===== src/rtl/jk_drive_seq.sv =====
// rtl/jk_drive_seq.sv - J/K excitation sequencer moving an external JK bank to a requested target.
// Optional build macro JK_DRIVE_TOGGLE_EN selects toggle (J=K=1) encoding for changing bits.
module jk_drive_seq #(
   parameter int WIDTH = 4
) (
   input  logic             clk,
   input  logic             reset,
   input  logic             req_valid,
   output logic             req_ready,
   input  logic [WIDTH-1:0] req_target,
   input  logic             req_mode,
   output logic             drive_en,
   output logic [WIDTH-1:0] j,
   output logic [WIDTH-1:0] k,
   output logic [WIDTH-1:0] shadow,
   output logic             busy,
   output logic             done
);

   typedef enum logic [1:0] {
      S_IDLE,
      S_STEP,
      S_DONE
   } state_t;

   state_t           state_q, state_d;
   logic [WIDTH-1:0] shadow_q, shadow_d;
   logic [WIDTH-1:0] target_q, target_d;
   logic             mode_q, mode_d;
   logic [WIDTH-1:0] nxt;

   // Count mode uses an unsigned compare, so it never wraps around.
   always_comb begin
      if (!mode_q)
         nxt = target_q;
      else if (target_q > shadow_q)
         nxt = shadow_q + WIDTH'(1);
      else
         nxt = shadow_q - WIDTH'(1);
   end

   always_ff @(posedge clk) begin
      if (reset) begin
         state_q  <= S_IDLE;
         shadow_q <= '0;
         target_q <= '0;
         mode_q   <= 1'b0;
      end else begin
         state_q  <= state_d;
         shadow_q <= shadow_d;
         target_q <= target_d;
         mode_q   <= mode_d;
      end
   end

   always_comb begin
      state_d  = state_q;
      shadow_d = shadow_q;
      target_d = target_q;
      mode_d   = mode_q;
      drive_en = 1'b0;
      done     = 1'b0;
      j        = '0;
      k        = '0;
      case (state_q)
         S_IDLE: begin
            if (req_valid) begin
               target_d = req_target;
               mode_d   = req_mode;
               state_d  = (req_target == shadow_q) ? S_DONE : S_STEP;
            end
         end
         S_STEP: begin
            drive_en = 1'b1;
`ifdef JK_DRIVE_TOGGLE_EN
            j = shadow_q ^ nxt;
            k = shadow_q ^ nxt;
`else
            j = ~shadow_q & nxt;
            k = shadow_q & ~nxt;
`endif
            shadow_d = nxt;
            if (nxt == target_q)
               state_d = S_DONE;
         end
         S_DONE: begin
            done    = 1'b1;
            state_d = S_IDLE;
         end
         default: state_d = S_IDLE;
      endcase
   end

   assign req_ready = (state_q == S_IDLE);
   assign busy      = (state_q != S_IDLE);
   assign shadow    = shadow_q;

endmodule


===== config.mk =====
export PLATFORM = ihp-sg13g2
export DESIGN_NAME = jk_drive_seq
export DESIGN_NICKNAME = d
export VERILOG_FILES = /design/src/rtl/jk_drive_seq.sv
export SDC_FILE = /design/constraint.sdc
export NUM_CORES = 1
export LEC_CHECK = 0
export BUFFER_PORTS_ARGS = -buffer_cell sg13g2_buf_2
export CAP_MARGIN = 0
export CORE_AREA = 30 30 100 120
export CTS_BUF_LIST = sg13g2_buf_2 sg13g2_buf_4 sg13g2_buf_8
export CTS_CLUSTER_SIZE = 8
export DETAILED_ROUTE_END_ITERATION = 16
export DIE_AREA = 0 0 130 150
export GPL_TIMING_DRIVEN = 0
export PLACE_DENSITY = 0.6
export SLEW_MARGIN = 25
export SYNTH_ARGS = -nofsm -noshare
export SYNTH_HDL_FRONTEND = slang
export SYNTH_SLANG_ARGS = --single-unit

===== constraint.sdc =====
create_clock -name clk -period 2.7 [get_ports clk]
set_clock_uncertainty 0.1 [all_clocks]
set_input_delay 0.135 -clock clk [delete_from_list [all_inputs] [get_ports clk]]
set_output_delay 0.135 -clock clk [all_outputs]
set_load 0.005 [all_outputs]

Yosys cells after proc, flatten, opt, wreduce, memory -nomap -nowiden
Cells that the tools add are included.

operators by class
  add/subtract/negate cells = 2
  $lt $le $gt $ge = 1
  equality and inequality tests = 6
  muxes and demuxes = 10
  bitwise gates (word level) = 4
  reductions and logical operators = 4

operators with widths
  operator             count
  $mux 4               4
  $and 4x4->4          2
  $eq 4x4->1           2
  $not 4->4            2
  $mux 2               3
  $add 4x1->4 const B  1
  $gt 4x4->1           1
  $ne 2x2->1 const B   2
  $pmux 2 s2           1
  $reduce_and 2->1     2
  $sub 4x1->4 const B  1
  $eq 2x1->1 const B   1
  $eq 2x2->1 const B   1
  $logic_not 2->1      1
  $mux 1               2
  $reduce_bool 2->1    1

storage, ports and cells
  register bits after elaboration = 11
  output and inout port bits = 16
  word-level logic and storage cells = 31

Logic depth before layout (Yosys ltp)
Gate-level depths: netlist of the first run.

  depth in word-level cells = 6
  depth in mapped cells = 8
  mapped depth without buffers = 7

Worst setup path after synthesis of the first run
No wires, ideal clock.

  path kind = reg2reg
  start point = reg target_q[1]
  end point = reg shadow_q[2] (netlist: shadow[2])
  library setup time = 0.119 ns
  arrival = 1.254 ns
  data required time = 2.481 ns
  path slack = 1.227 ns
  cell stages (with the launch flop) = 8
  clock period less this slack = 1.473 ns
  cells stage by stage = dfrbpq_1 > nand2b_2 > a221oi_1 > a21oi_2 > nor2_2 > mux2_2 > mux2_1 > a21o_1

between the ends
  word-level cells in the longest chain between the ends = 3

ends and longest elaborated chain
  item                      line  source
  start: declaration        28    logic [WIDTH-1:0] target_q, target_d;
  start signal: assignment  51    target_q <= target_d;
  $gt 4x4->1                36    else if (target_q > shadow_q)
  $mux 4                    36
  $mux 4                    34    if (!mode_q)
  end signal: assignment    50    shadow_q <= shadow_d;
  end: declaration          27    logic [WIDTH-1:0] shadow_q, shadow_d;

Every way passes these cells.
A chain may end at the register's enable or synchronous reset.

Worst setup path after layout of the first run
  start point = reg shadow_q[1] (netlist: shadow[1])
  end point = out k[2]

between the ends
  word-level cells in the longest chain between the ends = 6
  elaborated cells on any way between the ends = 8

ends and longest elaborated chain
  item                                       line  source
  $sub 4x1->4, or another cell as far along  39    nxt = shadow_q - WIDTH'(1);
  $mux 4 *                                   36
  $mux 4 *                                   34
  $not 4->4 *                                80    k = shadow_q & ~nxt;
  $and 4x4->4 *                              80
  $mux 4 *                                   65    case (state_q)
  end: declaration                           14    output logic [WIDTH-1:0] k,

Mark *: on every way between the ends. The rest lies on a longest branch, timed or not.

==> results, run 1 <==
- The flow ran to the end, and the final reports show no timing, DRC or antenna violations.
- The post-CTS setup buffer count is 0.
- The highest achievable clock rate is 0.478 GHz.
- The die outline area is a little under 20,000 sq um.
- The vertical extent of the die is roughly 150 um.
- CTS saw 11 sinks.
- The congestion estimate from routability-driven global placement came to about 0.49.
- The total area inside the core boundary comes to roughly 6000 sq um.
- The number of max-fanout violations in the final report is 0.
- Headroom to the max-slew limit came out at 0.826.
- During I/O placement, the number of pins put on the boundary was 24.
- The power per unit of standard cell area is a little under 200 nW/um^2.
- In this design, the stage delay of the slowest critical-path cell is around 0.38 ns.
- Broken down by cell family, the worst path's largest delay share belongs to compound AO/OA/AOI/OAI gates.
- The critical path goes through buf_8, buf_1, nand2b_2, a221oi_1, a21oi_2, nor2_2, mux2_2, and2_1, nor3_1, buf_2.
- The kind of start point of the critical path is a flip-flop.
- The kind of critical path is reg2out.
- The synthesized design contains 11 register bits.
- The cell type of the slowest stage on the worst timing path is a221oi_1.
- The post-place instance area is approximately 2400 sq um.
- In this run the static leakage power is between 200 and 250 nW.
- The synthesized area divided by synthesized cell count is 12.4 sq um.
- No sink is reached through more buffers than the 2 on the longest clock path.
- The worst min-delay path category is in2reg.
- The total via count after detailed routing is roughly 1,200.
- The share of total power dissipated in the clock network is 0.170.
- The library cell occupying the most area in the post-synthesis netlist is dfrbpq_1.
- The H-tree level count is 1.
- The post-route cell area is 2450 sq um.
- The average wire per cell in the routed design is roughly 23 um.
- At the worst endpoint, the arrival time is between 1.5 and 2 ns.
- At the pin with the least slew margin, the transition time is between 0.4 and 0.5 ns.
- The critical path ends at k[2].
- The cell chosen for the clock root is buf_4.
- The combined buffer and inverter count along the critical path is 3.
- The source of the worst register-to-register timing path is shadow[1].
- The number of filler cells placed in the layout is between 400 and 500.
- The effective utilization at floorplan is 0.339.
- In the routed design, unresolved DRC markers number 0.
- The first global-routing pass estimated 7.62 mm of wire.
- The accumulated negative setup slack is 0 ns.
- STA classifies the critical path endpoint as a primary output.
- The number of hold violations in the final report is 0.
- Setup repair after global routing left no endpoint under its margin.
- The total of endpoints with negative setup slack in the final report is 0.
- The CTS tree is built.
- The final HPWL from detailed placement is 4.04 mm.
- The area of the mapped netlist is a little over 2000 sq um.
- Relative to the synthesized area, the layout overhead comes to 19.3%.
- For this run the aggregate overflow at the end of global routing stands at 0.
- The first detailed-routing pass took 4 iterations.
- The worst hold slack across all endpoints is between 0.03 and 0.04 ns.
- In this run the power spent charging and discharging nets is 0.127 mW.
- The ratio of cells with drive above 1 in the final layout is 0.184.
- The number of pins exceeding their max-slew limit in the final report is 0.
- The share of the Yosys chip area taken by registers is 0.262.
- At the later pin of the worst-skew pair, clock insertion delay measures roughly 0.17 ns.
- Data on the critical path is required at its endpoint by roughly 2.5 ns.
- The number of antenna diodes in the final layout is 0.
- The post-cts resize count is 0.
- Across the run, the number of max-cap violations was 0.
- Input and output buffers added on the ports amount to 23.
- In the global route stage, overall resource usage came out at 0.0340.
- In this run the remaining antenna-violating nets after routing total 0.
- Entering global routing, the biggest net connects 9 pins.
- Synthesis produced around 170 cells.
- After synthesis, the netlist uses 33 different library cells.
- Of the total power, the share spent switching nets is 0.270.
- After floorplanning, the core was divided into 23 placement rows.
- The number of global-route vias before repair is ~1,200.
- Internal power comes to between 0.3 and 0.4 mW.
- The depth of the critical timing path with buffers and inverters included is 10.
- The ratio of final minimum period to clock period is 0.774.
- After detailed routing, the number of vias per cell comes to roughly 5.7.
- In this run, post-CTS hold repair placed 0 buffers.
- The worst register-to-register path has a depth of 9.
- After the first detailed-routing iteration, the DRC count stood at 77.
- In this run the most critical hold path is launched from req_mode.
- The count of synthesis-stage warnings from yosys is 1.
- Across all register-to-register paths, the minimum setup slack is ~0.85 ns.
- The largest fanout on the critical path is 8.
- The library cells used most frequently in the layout, excluding fill and tap cells, are 25 x buf_2, 20 x nand2_1, 20 x nor2_1, 13 x buf_1.
- The worst path setup slack after routing is around 0.6 ns.
- Across the VDD grid, the largest voltage drop is roughly 4 mV.
- The well tap count is 0.
- The smallest clock period supported by the final layout is computed as ~2.1 ns.
- The startpoint of the worst setup timing path is shadow[1].
- The design draws roughly 0.47 mW.
- The relative contribution of combinational cells to total power is 0.316.
- Leaving out fill and tap cells, the most frequent cell in the layout is buf_2.
- The number of clock buffers inserted by TritonCTS is 3.
- The horizontal die dimension is around 130 um.
- The final layout contains 221 nets.
- After clock tree synthesis, the clock-pin slew on the worst setup and hold paths is 0.05 ns.
- Timing analysis after detailed placement gives a worst setup slack of between 0.8 and 0.9 ns.
- The fraction of post-synthesis cell area in the top cell type by area is 0.262.
- Ranked by total cell area, the synthesized netlist is headed by dfrbpq_1 26%, nand2_1 7.1%, nor2_1 7.1%, a21oi_1 5.3%, o21ai_1 5.3%.
- In this run the critical register-to-register path is captured at state_q[0].
- The initial antenna violation count came to 0.
- For this block, the routed nets add up to about 4.8 mm of wire.
- The fraction of power consumed by sequential logic is 0.514.
[state kept, by name, summed over array words and instances, names as in the netlist]
register  flops
mode_q        1
state_q       2
target_q      4
shadow        4
[how the worst min path moves through the flow]
stage,slack (ns),cells after the start,to
2_1_floorplan,0.14,2,mode_q
3_3_place_gp,0.21,3,mode_q
3_5_place_dp,0.21,3,mode_q
4_1_cts,0.03,3,mode_q
5_1_grt,0.04,3,mode_q
6_report,0.03,3,mode_q
[logic make-up (layout without fill, tap and decap cells)]
family                    Yosys count  count (layout)  share of synthesized area
xor gates and xnor gates            8               8                     0.0565
buffers and inverters              16              52                     0.0716
muxes                               3               3                     0.0274
other                               1              11                    0.00353
and+or+nand+nor                    89              89                      0.382
DFF                                11              11                      0.262
AOI/OAI and AO/OA                  38              38                      0.197
[worst reg2reg max path: cells and delay by family, from the launching register on]
family | cells | stage delay, ns
AOI/OAI and AO/OA | 4 | 0.72
and+or+nand+nor | 3 | 0.46
buffers and inverters | 2 | 0.26
DFF | 1 | 0.20
[Yosys cell counts]
cell type   n
nand2b_1    8
a221oi_1    4
nand2_1    20
nor2_2      1
mux2_1      2
a21o_1      5
nor4_1      3
nand3b_1    2
tiehi       1
and2_1      7
or3_1       1
buf_2       2
a22oi_1     2
nand4_1     2
dfrbpq_1   11
or2_1       3
xnor2_1     2
nor3_2      2
inv_1       7
a21oi_2     3
a21oi_1    12
and3_1      2
xor2_1      6
mux2_2      1
nor2b_1     9
o21ai_1    12
buf_1       4
nand2b_2    1
nor2_1     20
buf_4       1
buf_8       2
nor3_1      7
nand3_1     1
[per-layer routing]
metal | wire length [um] | up-vias | global-route usage
Metal4 | 198 | 0 | 0
Metal2 | 2900 | 516 | 0.101
Metal1 | - | 651 | -
Metal5 | 0 | - | 0
Metal3 | 1740 | 35 | 0.0434
[cell type report]
| class | instances | area [sq um] | share of cell area |
|---|---|---|---|
| clock inverter | 1 | 5.44 | 0.00222 |
| timing repair buffer | 32 | 274 | 0.112 |
| inverter | 7 | 38.1 | 0.0156 |
| multi-input combinational | 138 | 1360 | 0.556 |
| buffer | 9 | 109 | 0.0444 |
| sequential | 11 | 539 | 0.220 |
| clock buffer | 3 | 43.5 | 0.0178 |
| tie | 11 | 79.8 | 0.0326 |
[power groups by stage]
stage | Combinational [mW] | Sequential [mW] | Clock (mW)
after floorplan | 0.108 | 0.243 | 0
after global placement | 0.146 | 0.245 | 0
after detailed placement | 0.150 | 0.245 | 0
after CTS | 0.150 | 0.242 | 0.0840
after global routing | 0.167 | 0.243 | 0.0885
final | 0.149 | 0.242 | 0.0801
[metrics by stage]
step	instances	util
6_report	212	0.405
4_1_cts	212	0.405
2_1_floorplan	176	-
3_3_place_gp	199	0.386
3_5_place_dp	208	0.397
5_1_grt	212	0.405
Power figures use the tool's default switching activity.
==> run 2: changes to the inputs <==
==> constraint.sdc (replaced) <==
create_clock -name clk -period 2.2 [get_ports clk]
set_clock_uncertainty 0.1 [all_clocks]
set_input_delay 0.11 -clock clk [delete_from_list [all_inputs] [get_ports clk]]
set_output_delay 0.11 -clock clk [all_outputs]
set_load 0.005 [all_outputs]
==> run 2 against run 1 <==
Critical path depth up 1. Setup slack got worse by 0.37 ns. Final area is 0.37% higher. Register-to-register slack lost 0.41 ns. Clock power increased by 23%. Largest power group unchanged. Highest routed layer unchanged.
==> results, run 2 (same netlist as run 1, synthesis figures left out) <==
- For this design, the CTS-stage hold fixing added 0 buffers.
- STA puts the critical path data arrival time at between 1.5 and 2 ns.
- Gates resized during post-CTS repair numbered 0.
- TritonCTS built the clock tree.
- The congestion estimate from routability-driven global placement came to 0.493.
- The sum of routed wire segments on Metal2 is roughly 3.0 mm.
- The sequential cell area in the final layout is 539 sq um.
- The via density per instance is roughly 5.7.
- The run finished with clean final reports.
- Across all layers, the routed design uses 1,217 vias.
- The core region is 6050 sq um.
- The sum of internal, switching and leakage power is 0.582 mW.
- The average wire per cell in the routed design is about 23 um.
- Of the total power, combinational logic draws 0.320.
- The number of filler cells placed in the layout is just over 400.
- The detailed router finished its first iteration with 74 violations.
- The number of global-route vias before repair came to between 1,000 and 1,500.
- The ratio of cells with drive above 1 in the final layout is 0.188.
- The static leakage is between 200 and 250 nW.
- The share of total power dissipated in the clock network is 0.169.
- The final antenna-violating net count is 0.
- The vertical extent of the die is 150 um.
- The horizontal die dimension is around 130 um.
- The number of hold violations in the final report is 0.
- Excluding fillers, the count of instances in the completed layout stands at around 210.
- The worst setup path is of the reg2out kind.
- The area used by multi-input combinational logic is approximately 1400 sq um.
- In this run the worst path has a maximum fanout of 8.
- For this design the top-level I/O count stands at 24.
- Setup repair after global routing left no endpoint under its margin.
- The leftover overflow at the end of global routing is 0.
- Adding up every negative setup slack in the final design gives 0 ns.
- The worst-case clock buffer depth is 2.
- For flop-to-flop paths, the worst setup slack is ~0.44 ns.
- Leaving out fill and tap cells, the most frequent cell in the layout is buf_2.
- The final HPWL from detailed placement is roughly 4.0 mm.
- The fraction of power consumed by sequential logic is 0.511.
- The aggregate routed wire length is approximately 4.9 mm.
- Data on the critical path is required at its endpoint by roughly 2 ns.
- The site row count is 23.
- The post-route DRC violation count is 0.
- The die covers just under 20,000 sq um.
- Static timing analysis puts the maximum clock frequency at a little over 0.5 GHz.
- Cell internal power was estimated by the tool at ~0.42 mW.
- The final layout contains roughly 220 nets.
- The Metal3 wire length is roughly 1.7 mm.
- The first TritonRoute pass finished after 4 iterations.
- In the global route stage, overall resource usage came out at 0.0340.
- The clock sink count is 11.
- The clock-pin transition on the worst setup and hold timing paths is around 0.050 ns.
- The startpoint of the worst setup timing path is shadow[1].
- The initial utilization of the core area, before any placement, comes to 0.339.
- For this design the ratio of total power to cell area is 237 nW/um^2.
- The maximum vdd drop is around 5 mV.
- Of the available clock period, the critical path in the final layout requires 0.893.
- In this run the number of H-tree levels came out at 1.
- The growth of design area from synthesis to finish is 19.7%.
- Entering global routing, the biggest net connects 9 pins.
- After detailed routing, the Metal4 layer carries around 160 um of wire.
- Measured against its own limit, the worst slew margin works out to 0.911.
- The number of port buffers is 23.
- For this design the total switching power over the nets is about 0.16 mW.
- The cell chosen for the clock root is buf_4.
- In this run the worst setup path terminates at k[2].
- The top cell types in the final layout, fill and taps aside, are 26 x buf_2, 20 x nand2_1, 20 x nor2_1, 13 x buf_1.
- The number of max-fanout violations in the final report came to 0.
- In this run the post-CTS setup repair buffer count came out at 0.
- The pre-CTS worst setup slack is around 0.33 ns.
- The clock insertion delay at the later pin of the skew report is about 0.17 ns.
- The endpoint kind of the worst setup timing path is a primary output.
- The net switching fraction of the power is 0.272.
- The worst path setup slack after routing is 0.236 ns.
- Across the run, the number of max-cap violations was 0.
- The total instance count after detailed placement is about 210.
- In this run the critical register-to-register path is captured at state_q[0].
- The fraction of the core area covered by cells at the end of the flow is 0.406.
- TritonCTS created 3 clock buffers.
- The number of pins exceeding their max-slew limit in the final report is 0.
- The first global-routing pass estimated approximately 7.6 mm of wire.
- The repair_antennas step left the layout with diodes totalling 0.
- The worst min-delay path category is in2reg.
- The worst path in the final design needs a cycle of between 1.5 and 2 ns, including I/O delays and setup.
- The number of cells traversed by the worst register-to-register path is 9.
- The flow inserted 0 tap cells.
- The worst-margin pin slew is 0.223 ns.
- STA classifies the critical path startpoint as a flip-flop.
- Setup violations remaining at the end of the flow were counted as 0.
- The initial antenna violation count came to 0.
- The source of the worst register-to-register timing path is shadow[1].
==> run 2: cell count changes in the layout (fill, tap and decap cells not counted) <==
cell,previous run,this run
buf_2,25,26
==> run 2: through the flow <==
stage / hold slack [ns] / area [sq um]
6_report: 0.00595 / 2460
5_1_grt: 0.0120 / 2460
4_1_cts: 0.00465 / 2450
3_5_place_dp: 0.190 / 2400
3_3_place_gp: 0.188 / 2340
2_1_floorplan: 0.116 / 2130
==> run 2: power groups by stage <==
stage | Combinational (mW) | Clock [mW] | Sequential [mW]
finish | 0.186 | 0.0984 | 0.297
global route | 0.207 | 0.109 | 0.298
CTS | 0.185 | 0.103 | 0.297
detailed placement | 0.184 | 0 | 0.301
global placement | 0.179 | 0 | 0.300
floorplan | 0.133 | 0 | 0.298
==> run 2: worst min-delay path by stage <==
stage | start | endpoint | cells past startpoint
after CTS | req_mode | mode_q | 3
after global placement | req_mode | mode_q | 3
after global routing | req_mode | mode_q | 3
after detailed placement | req_mode | mode_q | 3
final | req_mode | mode_q | 3
after floorplan | req_mode | mode_q | 2
==> run 2: critical path: stages, from the launching register on <==
cell,delay (ns)
dfrbpq_1,0.20
buf_8,0.08
buf_1,0.18
nand2b_2,0.09
a221oi_1,0.20
buf_2,0.16
a21oi_2,0.08
nor2_2,0.08
mux2_2,0.20
and2_1,0.09
nor3_1,0.10
buf_2,0.11
==> run 2: area by class of cell <==
type / instances / area share
buffer: 9 / 0.0443
sequential: 11 / 0.219
inverter: 7 / 0.0155
timing repair buffer: 33 / 0.115
clock inverter: 1 / 0.00221
clock buffer: 3 / 0.0177
tie: 11 / 0.0325
multi-input combinational: 138 / 0.554
==> run 2: layer usage <==
layer | up-vias | GRT usage | part of all wire
Metal3 | 32 | 0.0434 | 0.36
Metal5 | - | 0 | 0
Metal4 | 0 | 0 | 0.033
Metal2 | 532 | 0.101 | 0.61
Metal1 | 653 | - | -
==> run 3: changes to the inputs <==
--- a/config.mk
+++ b/config.mk
@@ -13,6 +13,7 @@
 export DETAILED_ROUTE_END_ITERATION = 16
 export DIE_AREA = 0 0 130 150
 export GPL_TIMING_DRIVEN = 0
+export MAX_ROUTING_LAYER = Metal4
 export PLACE_DENSITY = 0.6
 export SLEW_MARGIN = 25
 export SYNTH_ARGS = -nofsm -noshare
==> run 3 against run 2 <==
Clock-buffer cell count is the same. Via count is 0.16% higher. Hold slack improved by 0.0014 ns. Critical path depth stayed put. Core utilization stayed put. Final area unchanged. Cell count unchanged. Fmax up 0.59%. Setup slack improved by 0.012 ns. Sequential power is essentially flat. Sequential cell count is the same. Critical endpoint unchanged. Largest cell class unchanged.
==> results, run 3 (same netlist as run 1, synthesis figures left out) <==
- The worst register-to-register path ends at state_q[0].
- The largest fanout on the critical path is 8.
- The final critical delay including setup and external delays is approximately 2.0 ns.
- Dividing the detail-routed wire length by the instance count gives 22.9 um.
- Counting cells, the worst reg-to-reg path comes to 9.
- The first TritonRoute pass finished after 4 iterations.
- The power per unit of standard cell area is 236 nW/um^2.
- Static timing analysis puts the maximum clock frequency at slightly above 0.5 GHz.
- Input and output buffers added on the ports amount to 23.
- The number of pins exceeding their max-slew limit in the final report is 0.
- The number of filler cells placed in the layout is around 410.
- For hold timing, the worst endpoint is mode_q.
- The CTS tree is built.
- At the pin with the least slew margin, the transition time is approximately 0.22 ns.
- The final antenna-violating net count is 0.
- The leftover overflow at the end of global routing is 0.
- The most common cell after layout, fill and taps aside is buf_2.
- The number of placed I/O pins is 24.
- The required time of the critical path is 1.99 ns.
- The post-CTS setup buffer count is 0.
- The number of clock buffers inserted by TritonCTS is 3.
- STA puts the critical path data arrival time at approximately 1.7 ns.
- The design draws 0.580 mW.
- Detailed routing inserted a total of 1,219 vias.
- The post-place instance area is 2400 sq um.
- The clock insertion delay at the later pin of the skew report is between 0.15 and 0.2 ns.
- The worst register-to-register path has a setup slack of ~0.44 ns.
- The flow inserted 0 tap cells.
- Adding up every negative setup slack in the final design gives 0 ns.
- The number of hold violations in the final report is 0.
- The count of inserted antenna diode cells is 0.
- The initial antenna violation count is 0.
- The worst hold path belongs to the class in2reg.
- The clock net in this run drives a total of 11 sinks.
- The post-route DRC violation count is 0.
- Of the available clock period, the critical path in the final layout requires 0.888.
- The endpoint kind of the worst setup timing path is a primary output.
- Using the TritonRoute via totals, the vias-per-cell ratio works out to 5.72.
- Once layout is complete, the utilization of the core stands at 0.406.
- Setup slack closes at 0.247 ns.
- The worst slew margin relative to its limit is 0.911.
- The global-route usage over all layers is 0.0475.
- The vertical extent of the die is approximately 150 um.
- The maximum vdd drop is 4.96 mV.
- The aggregate routed wire length is around 5 mm.
- The growth of design area from synthesis to finish is 19.7%.
- The congestion estimate from routability-driven global placement came to approximately 0.6.
- The reported max-cap violation count is 0.
- The flow ran to the end, and the final reports show no timing, DRC or antenna violations.
- The post-cts resize count is 0.
- After the first detailed-routing iteration, the DRC count stood at slightly above 70.
- The number of buffers added to fix hold violations after cts is 0.
- In this run the most critical hold path is launched from req_mode.
- The number of global-route vias before repair is 1,240.
- The depth of the worst hold-timing path is 3.
- The region available for standard cell placement spans between 6000 and 7000 sq um.
- Entering global routing, the biggest net connects 9 pins.
- After the last flow step, the layout net total stands at 222.
- The final HPWL from detailed placement is ~4.0 mm.
- The global-route wire length before repair is 7.64 mm.
- CTS built an H-tree with a depth of 1.
- In the layout the commonest cells are 26 x buf_2, 20 x nand2_1, 20 x nor2_1, 13 x buf_1.
- The worst-case clock buffer depth is 2.
- Row generation in the floorplan step produced 23 rows.
- The root buffer cell chosen for the clock tree is buf_4.
- The clock-pin transition on the worst setup and hold timing paths is ~0.05 ns.
- The kind of start point of the critical path is a flip-flop.
- Setup violations remaining at the end of the flow were counted as 0.
- The initial utilization of the core area, before any placement, comes to 0.339.
- Prior to clock tree synthesis, the placed netlist has a worst setup slack of around 0.33 ns.
- Setup repair after global routing left no endpoint under its margin.
- The number of max-fanout violations in the final report is 0.
- The ratio of cells with drive above 1 in the final layout is 0.188.
- The post-route cell area is about 2500 sq um.
- The horizontal die dimension is approximately 130 um.
- In this run the static leakage power is 232 nW.
- The kind of critical path is reg2out.
- In this run the critical register-to-register path is launched from shadow[1].
- The floorplan step defined a die boundary enclosing 19,500 sq um.
[run 3: cell counts in the layout (fill, tap and decap cells not counted)]
No cell type changed its count.
[run 3: critical path, cell delays in order (launching register included)]
cell and delay (ns):
dfrbpq_1 0.20, buf_8 0.08, buf_1 0.18, nand2b_2 0.09
a221oi_1 0.20, buf_2 0.16, a21oi_2 0.08, nor2_2 0.08
mux2_2 0.20, and2_1 0.09, nor3_1 0.10, buf_2 0.11
[run 3: final cells by class]
class | instances | area [sq um] | area share
Inverter | 7 | 38.1 | 0.0155
Clock inverter | 1 | 5.44 | 0.00221
Tie cell | 11 | 79.8 | 0.0325
Clock buffer | 3 | 43.5 | 0.0177
Timing Repair Buffer | 33 | 283 | 0.115
Sequential cell | 11 | 539 | 0.219
Buffer | 9 | 109 | 0.0443
Multi-Input combinational cell | 138 | 1360 | 0.554
[run 3: where the power goes]
group / internal (mW) / switching [mW]
clock: 0.0516 / 0.0456
sequential: 0.288 / 0.00943
combinational: 0.0836 / 0.102
[run 3: per-layer routing]
metal	GRT usage	wire, um
Metal5	-	0
Metal3	0.0430	1710
Metal4	0.000963	184
Metal2	0.100	2980
[run 3: worst max path at each step]
stage,startpoint,end,slack (ns),cells after the start
2_1_floorplan,target_q[1],shadow[2],0.73,7
3_3_place_gp,target_q[1],k[2],0.50,8
3_5_place_dp,shadow[1],k[2],0.33,10
4_1_cts,shadow[1],k[2],0.12,10
5_1_grt,shadow[1],k[2],0.11,11
6_report,shadow[1],k[2],0.25,11
[run 3: metrics by stage]
stage,hold WS (ns),cells
final,0.00738,213
after detailed placement,0.190,208
after global routing,0.0120,213
after floorplan,0.116,176
after CTS,0.00465,212
after global placement,0.188,199
